**src/rtl/stoch_pool_pkg.sv**
```systemverilog
// Shared definitions for signed stochastic pooling: mode encodings and the
// elaboration-time size helpers used by the top level and the window engine.
package stoch_pool_pkg;

  typedef enum logic {
    POOL_MAX = 1'b0,
    POOL_AVG = 1'b1
  } pool_mode_e;

  function automatic int out_dim(input int im, input int pad, input int k, input int s);
    return (im + 2*pad - k) / s + 1;
  endfunction

  function automatic int clog2(input int v);
    int r;
    r = 0;
    for (int i = 0; i < 31; i++)
      if ((1 << i) < v) r = i + 1;
    return r;
  endfunction

  // One bit of sign plus one of headroom so the accumulator holds (-N, N).
  function automatic int acc_width(input int n);
    return clog2(n) + 2;
  endfunction

endpackage

```
**src/rtl/stoch_signed_pool_window.sv**
```systemverilog
// One pooling window: saturating per-input counters with argmax select (max mode)
// or a carry-style rate accumulator (average mode), behind a one-cycle output register.
module stoch_signed_pool_window
  import stoch_pool_pkg::*;
#(
  parameter int N            = 4,
  parameter int COUNTER_SIZE = 8
) (
  input  logic         CLK,
  input  logic         RST,
  input  logic         clear,
  input  pool_mode_e   mode_q,
  input  logic         in_valid,
  input  logic [N-1:0] win_p,
  input  logic [N-1:0] win_m,
  output logic         y_p,
  output logic         y_m,
  output logic         out_valid
);

  localparam int SEL_W = (N > 1) ? clog2(N) : 1;
  localparam int ACC_W = acc_width(N);
  localparam int SUM_W = ACC_W + 2;
  localparam logic signed [COUNTER_SIZE:0] CNT_HI = (COUNTER_SIZE+1)'((1 << (COUNTER_SIZE-1)) - 1);
  localparam logic signed [COUNTER_SIZE:0] CNT_LO = ~CNT_HI;
  localparam logic signed [SUM_W-1:0]      N_S    = SUM_W'(N);

  typedef logic signed [COUNTER_SIZE-1:0] cnt_t;

  cnt_t                         cnt_q [N];
  cnt_t                         cnt_d [N];
  cnt_t                         cnt_sat [N];
  logic signed [COUNTER_SIZE:0] cnt_ext [N];
  cnt_t                         best;
  logic [SEL_W-1:0]             sel_q, sel_d, best_idx;
  logic signed [ACC_W-1:0]      acc_q, acc_d;
  logic signed [SUM_W-1:0]      delta, t;
  logic                         y_p_q, y_p_d;
  logic                         y_m_q, y_m_d;
  logic                         vld_q, vld_d;

  // Candidate values for this cycle's bit; committed only when in_valid.
  always_comb begin
    for (int k = 0; k < N; k++) begin
      cnt_ext[k] = {cnt_q[k][COUNTER_SIZE-1], cnt_q[k]}
                 + {{COUNTER_SIZE{1'b0}}, win_p[k]}
                 - {{COUNTER_SIZE{1'b0}}, win_m[k]};
      if (cnt_ext[k] > CNT_HI)      cnt_sat[k] = CNT_HI[COUNTER_SIZE-1:0];
      else if (cnt_ext[k] < CNT_LO) cnt_sat[k] = CNT_LO[COUNTER_SIZE-1:0];
      else                          cnt_sat[k] = cnt_ext[k][COUNTER_SIZE-1:0];
    end
    // Strict compare while scanning upward keeps ties on the lowest index.
    best     = cnt_sat[0];
    best_idx = '0;
    for (int k = 1; k < N; k++) begin
      if (cnt_sat[k] > best) begin
        best     = cnt_sat[k];
        best_idx = SEL_W'(k);
      end
    end
    delta = '0;
    for (int k = 0; k < N; k++)
      delta = delta + SUM_W'(win_p[k]) - SUM_W'(win_m[k]);
    t = {{(SUM_W-ACC_W){acc_q[ACC_W-1]}}, acc_q} + delta;
  end

  always_comb begin
    y_p_d = 1'b0;
    y_m_d = 1'b0;
    vld_d = in_valid;
    sel_d = sel_q;
    acc_d = acc_q;
    cnt_d = cnt_q;
    if (clear) begin
      vld_d = 1'b0;
      sel_d = '0;
      acc_d = '0;
      for (int k = 0; k < N; k++) cnt_d[k] = '0;
    end else if (in_valid) begin
      if (mode_q == POOL_MAX) begin
        y_p_d = win_p[sel_q];
        y_m_d = win_m[sel_q];
        cnt_d = cnt_sat;
        sel_d = best_idx;
      end else if (t >= N_S) begin
        y_p_d = 1'b1;
        acc_d = ACC_W'(t - N_S);
      end else if (t <= -N_S) begin
        y_m_d = 1'b1;
        acc_d = ACC_W'(t + N_S);
      end else begin
        acc_d = ACC_W'(t);
      end
    end
  end

  always_ff @(posedge CLK) begin
    if (RST) begin
      y_p_q <= 1'b0;
      y_m_q <= 1'b0;
      vld_q <= 1'b0;
      sel_q <= '0;
      acc_q <= '0;
      for (int k = 0; k < N; k++) cnt_q[k] <= '0;
    end else begin
      y_p_q <= y_p_d;
      y_m_q <= y_m_d;
      vld_q <= vld_d;
      sel_q <= sel_d;
      acc_q <= acc_d;
      cnt_q <= cnt_d;
    end
  end

  assign y_p       = y_p_q;
  assign y_m       = y_m_q;
  assign out_valid = vld_q;

endmodule

```
**src/rtl/stoch_signed_pool2d.sv**
```systemverilog
// 2-D signed stochastic pooling over a flattened multi-channel image: zero-padded
// window gathering plus one window engine per channel and output pixel.
module stoch_signed_pool2d
  import stoch_pool_pkg::*;
#(
  parameter  int IM_HEIGHT    = 4,
  parameter  int IM_WIDTH     = 4,
  parameter  int CHANNELS     = 2,
  parameter  int KERNEL_H     = 2,
  parameter  int KERNEL_W     = 2,
  parameter  int PAD_H        = 0,
  parameter  int PAD_W        = 0,
  parameter  int STRIDE_H     = 2,
  parameter  int STRIDE_W     = 2,
  parameter  int COUNTER_SIZE = 8,
  localparam int OUT_HEIGHT   = out_dim(IM_HEIGHT, PAD_H, KERNEL_H, STRIDE_H),
  localparam int OUT_WIDTH    = out_dim(IM_WIDTH, PAD_W, KERNEL_W, STRIDE_W),
  localparam int IN_BITS      = CHANNELS * IM_HEIGHT * IM_WIDTH,
  localparam int OUT_BITS     = CHANNELS * OUT_HEIGHT * OUT_WIDTH
) (
  input  logic                CLK,
  input  logic                RST,
  input  logic                clear,
  input  logic                mode,
  input  logic                in_valid,
  input  logic [IN_BITS-1:0]  x_p,
  input  logic [IN_BITS-1:0]  x_m,
  output logic [OUT_BITS-1:0] y_p,
  output logic [OUT_BITS-1:0] y_m,
  output logic                out_valid
);

  localparam int N       = KERNEL_H * KERNEL_W;
  localparam int IM_PIX  = IM_HEIGHT * IM_WIDTH;
  localparam int OUT_PIX = OUT_HEIGHT * OUT_WIDTH;

  pool_mode_e          mode_q, mode_d;
  logic [OUT_BITS-1:0] vld_w;

  // Mode is latched only on reset or clear; mid-stream changes are ignored.
  always_comb begin
    mode_d = mode_q;
    if (clear) mode_d = pool_mode_e'(mode);
  end

  always_ff @(posedge CLK) begin
    if (RST) mode_q <= pool_mode_e'(mode);
    else     mode_q <= mode_d;
  end

  for (genvar c = 0; c < CHANNELS; c++) begin : g_ch
    for (genvar ow = 0; ow < OUT_WIDTH; ow++) begin : g_ow
      for (genvar oh = 0; oh < OUT_HEIGHT; oh++) begin : g_oh
        localparam int O = c*OUT_PIX + ow*OUT_HEIGHT + oh;
        logic [N-1:0] wp, wm;

        for (genvar kw = 0; kw < KERNEL_W; kw++) begin : g_kw
          for (genvar kh = 0; kh < KERNEL_H; kh++) begin : g_kh
            localparam int K = kw*KERNEL_H + kh;
            localparam int H = oh*STRIDE_H + kh - PAD_H;
            localparam int W = ow*STRIDE_W + kw - PAD_W;
            if (H >= 0 && H < IM_HEIGHT && W >= 0 && W < IM_WIDTH) begin : g_in
              assign wp[K] = x_p[c*IM_PIX + W*IM_HEIGHT + H];
              assign wm[K] = x_m[c*IM_PIX + W*IM_HEIGHT + H];
            end else begin : g_pad
              assign wp[K] = 1'b0;
              assign wm[K] = 1'b0;
            end
          end
        end

        stoch_signed_pool_window #(
          .N            (N),
          .COUNTER_SIZE (COUNTER_SIZE)
        ) u_win (
          .CLK       (CLK),
          .RST       (RST),
          .clear     (clear),
          .mode_q    (mode_q),
          .in_valid  (in_valid),
          .win_p     (wp),
          .win_m     (wm),
          .y_p       (y_p[O]),
          .y_m       (y_m[O]),
          .out_valid (vld_w[O])
        );
      end
    end
  end

  // Every window sees the same qualifier, so their valids are identical.
  assign out_valid = &vld_w;

endmodule

```
**config.mk**
```make
export PLATFORM = ihp-sg13g2
export DESIGN_NAME = stoch_signed_pool2d
export DESIGN_NICKNAME = d
export VERILOG_FILES = /design/src/rtl/stoch_pool_pkg.sv /design/src/rtl/stoch_signed_pool_window.sv /design/src/rtl/stoch_signed_pool2d.sv
export SDC_FILE = /design/constraint.sdc
export NUM_CORES = 2
export LEC_CHECK = 0
export BUFFER_PORTS_ARGS = -buffer_cell sg13g2_buf_2
export CORE_UTILIZATION = 45
export DETAILED_ROUTE_END_ITERATION = 16
export SKIP_LAST_GASP = 1
export SLEW_MARGIN = 40
export SYNTH_ARGS = -nofsm -noshare
export SYNTH_HDL_FRONTEND = slang
export SYNTH_SLANG_ARGS = --single-unit
```
**constraint.sdc**
```tcl
create_clock -name CLK -period 9.98 [get_ports CLK]
set_clock_uncertainty 0.2 [all_clocks]
set_input_delay 1.996 -clock CLK [delete_from_list [all_inputs] [get_ports CLK]]
set_output_delay 1.996 -clock CLK [all_outputs]
set_load 0.01 [all_outputs]
```
==> flow_summary_export.csv <==
group,metric,value,unit
run_status,status,"complete, no violations",
floorplanning,floorplan.initialDensity,45.2,%
power_and_ir_drop,ir_drop,3.56,mV
global_routing,grt_pass1_vias,37327,
cts,cts_setup_buffers,0,
route,drc,0,
global_routing,grt_max_degree,9,
finish,n_antenna_cell,0,
finish,drive_gt1_share,3.04,%
cts,cts_sinks,322,
cts,clock_latency,0.30,ns
route,dr.pass1.iters,5,
yosys,synth_top_area_share,22.1,%
yosys,yosysSeqAreaShare,22.1,%
critical_path,critPathKind,"in2reg",
global_routing,grt_pass1_wl,228000,µm
sta,max_freq,0.168,GHz
cts,cts_tree,"done",
cts,h-tree-depth,3,
cts,cts_buffers,50,
yosys,netlist_instances,6223,
sta,setup_viol,0,
critical_path,slowest_delay,0.35,ns
critical_path,start_kind,"input port",
hold_path,worstHoldStart,"g_ch[0].g_ow[0].g_oh[0].u_win.cnt_q[9]",
route,wl_per_cell,23.8,µm
cts,post_cts_resized,0,
critical_path,reg2reg_slack,5.65,ns
sta,final_hold_viol_count,0,
sta,max-slew-margin-rel,77.8,%
sta,post-route-period-util,59.5,%
power_and_ir_drop,p_leak,5610,nW
global_routing,grt_use_total,9.52,%
route,drt_iter0_drc,2331,
floorplanning,dieArea,188000,µm²
critical_path,crit_chain,"buf_2 -> nand2b_1 -> nor4_1 -> a22oi_1 -> xnor2_1 -> nand3_1 -> a221oi_1 -> a21o_1 -> o21ai_1 -> a221oi_1 -> buf_1 -> buf_1 -> nand3_1 -> and3_1 -> mux2_1 -> a221oi_1 -> buf_1 -> mux2_1 -> and4_1 -> a22oi_1 -> o21ai_1 -> a221oi_1",
critical_path,required,9.93,ns
cts,clock_path_buffers,3,
yosys,synthFlopType,"dfrbpq_1",
critical_path,cp_max_fo,8,
global_routing,grt_overflow,0,
cts,clock-root-buffer,"buf_16",
hold_path,holdPathStages,2,
yosys,synthesis.area,71500,µm²
finish,syn_to_final_growth,0.0735,%
floorplanning,core-area,158000,µm²
power_and_ir_drop,powerDensity,70.2,nW/µm²
critical_path,arrival,5.89,ns
yosys,ys_seq_elements,322,
yosys,synth.distinct_cells,40,
route,vias_per_cell,6.47,
sta,final.setup.tns,0,ns
critical_path,reg2regPathDepth,20,
route,finalWirelength,144000,µm
global_routing,antenna_found_initial,0,
sta,period_needed,5.94,ns
route,ant_nets,0,
yosys,synth_top_area_cell,"dfrbpq_1",
critical_path,r2r-start,"g_ch[0].g_ow[0].g_oh[0].u_win.cnt_q[19]",
yosys,avgSynthCellArea,11.5,µm²
sta,drv_slew,0,
place,post-place-ws,3.86,ns
place,portBuffers,85,
critical_path,r2r-end,"g_ch[0].g_ow[0].g_oh[0].u_win.sel_q[1]",
sta,rsz0062_at_grt,"false",
yosys,ys_top_cells_by_area,"dfrbpq_1 22%, a21oi_1 8.8%, nor2_1 8.1%, buf_1 7.1%, o21ai_1 6.9%",
sta,fanout_violations,0,
floorplanning,die_w,434,µm
sta,postLayoutSetupSlackWorst,4.04,ns
critical_path,slowest_stage,"a221oi_1",
sta,worstMarginPinSlew,0.556,ns
place,dpl.hpwl,114000,µm
floorplanning,io_pins,86,
floorplanning,die_h,434,µm
hold_path,min_to,"g_ch[0].g_ow[0].g_oh[0].u_win.cnt_q[9]",
finish,fin_nets,6113,
floorplanning,taps,0,
hold_path,worst_hold_path_type,"reg2reg",
yosys,synth_common_cells,"801 x nor2_1, 700 x buf_1, 695 x a21oi_1",
cts,cts_hold_buf,0,
cts,path_clk_slew,0.03,ns
place,gp_congestion,0.502,
run,cap_violations,0,
route,vias,39144,
critical_path,endpoint_kind,"register",
floorplanning,rows,105,
finish,fin_util,45.3,%
yosys,ys_warn_count,1,
yosys,synth_most_common_cell,"nor2_1",
critical_path,cpMostUsedCell,"a221oi_1",
## critical path: cells and delay by family
kind            cells  cell delay, ns
mux                 2            0.33
simple gates        6            0.91
xor+xnor            1            0.33
compound gates      9            1.57
buf+inv             4            0.73
## final cells by class
| type | instances | area (µm²) |
|---|---|---|
| inverter | 214 | 1170 |
| tie | 322 | 2340 |
| fill | 10138 | 86500 |
| multi-input combinational | 4745 | 46700 |
| sequential | 322 | 15800 |
| clock buffer | 58 | 2630 |
| timing repair buffer | 389 | 2980 |
## worst max-delay path by stage
stage	depth (start not counted)	slack, ns	endpoint	start
2_1_floorplan	26	4.82	g_ch[0].g_ow[0].g_oh[1].u_win.sel_q[0]	x_m[3]
3_3_place_gp	22	3.97	g_ch[0].g_ow[0].g_oh[0].u_win.sel_q[1]	x_p[1]
3_5_place_dp	22	3.86	g_ch[0].g_ow[0].g_oh[0].u_win.sel_q[1]	x_p[1]
4_1_cts	22	4.23	g_ch[0].g_ow[0].g_oh[0].u_win.sel_q[1]	x_p[1]
5_1_grt	22	3.76	g_ch[0].g_ow[0].g_oh[0].u_win.sel_q[1]	x_p[1]
6_report	22	4.04	g_ch[0].g_ow[0].g_oh[0].u_win.sel_q[1]	x_p[1]
## placed cells by master, fill, tap and decap left out
master	instances
a21o_2	2
mux2_2	1
and4_1	34
nand4_1	68
nand3b_1	42
or3_1	52
xnor2_1	315
and2_1	138
nor3_2	7
a21oi_1	695
a21oi_2	16
tiehi	322
nand3_1	145
dfrbpq_1	322
mux2_1	82
nor4_1	62
and3_1	39
a22oi_1	135
nor2b_1	103
or2_1	91
buf_1	304
nand2_1	573
nor4_2	8
xor2_1	94
nand2b_1	137
nor3_1	249
mux4_1	16
inv_1	212
nand2_2	3
buf_16	58
inv_2	2
nand2b_2	2
buf_2	85
a221oi_1	111
o21ai_1	547
nor2_1	801
a21o_1	151
or4_1	26
## state kept, by name, indices dropped and copies added (netlist names)
signal / count
g_ch.g_ow.g_oh.u_win.sel_q: 16
g_ch.g_ow.g_oh.u_win.y_p: 8
mode_q: 1
g_ch.g_ow.g_oh.u_win.cnt_q: 256
g_ch.g_ow.g_oh.u_win.y_m: 8
g_ch.g_ow.g_oh.u_win.acc_q: 32
g_ch.g_ow.g_oh.u_win.out_valid: 1
## per-layer routing
| metal | wire length [µm] | vias up | global-route usage [%] | share of wire, % |
|---|---|---|---|---|
| Metal5 | 15 | - | 0 | 0.010 |
| Metal4 | 4970 | 7 | 0.124 | 3.5 |
| Metal3 | 65800 | 962 | 15.9 | 46 |
| Metal2 | 73000 | 17787 | 22.7 | 51 |
| Metal1 | - | 20388 | - | - |
## metrics by stage
step | instances | total power, mW | area (µm²) | hold slack (ns)
2_1_floorplan | 6544 | 3.50 | 73900 | 0.0925
3_5_place_dp | 5992 | 3.71 | 69000 | 0.101
4_1_cts | 6050 | 5.01 | 71600 | 0.109
3_3_place_gp | 5992 | 3.68 | 69000 | 0.0966
6_report | 6050 | 5.02 | 71600 | 0.111
5_1_grt | 6050 | 5.30 | 71600 | 0.124
## power breakdown
group / internal, mW / total, mW / switching, mW
Combinational: 0.737 / 1.87 / 1.14
Clock: 0.844 / 1.30 / 0.447
Sequential: 1.81 / 1.86 / 0.0419
Total: 3.39 / 5.02 / 1.62
## cells by family after synthesis
family                    count (synthesis)  share of synthesized area (%)
AOI/OAI and AO/OA                      1657                           23.1
and+or+nand+nor                        2580                           30.9
muxes                                    99                           2.96
DFF                                     322                           22.1
other                                     1                         0.0101
xor gates and xnor gates                409                           8.30
buffers and inverters                  1155                           12.7
Power figures use the tool's default switching activity.
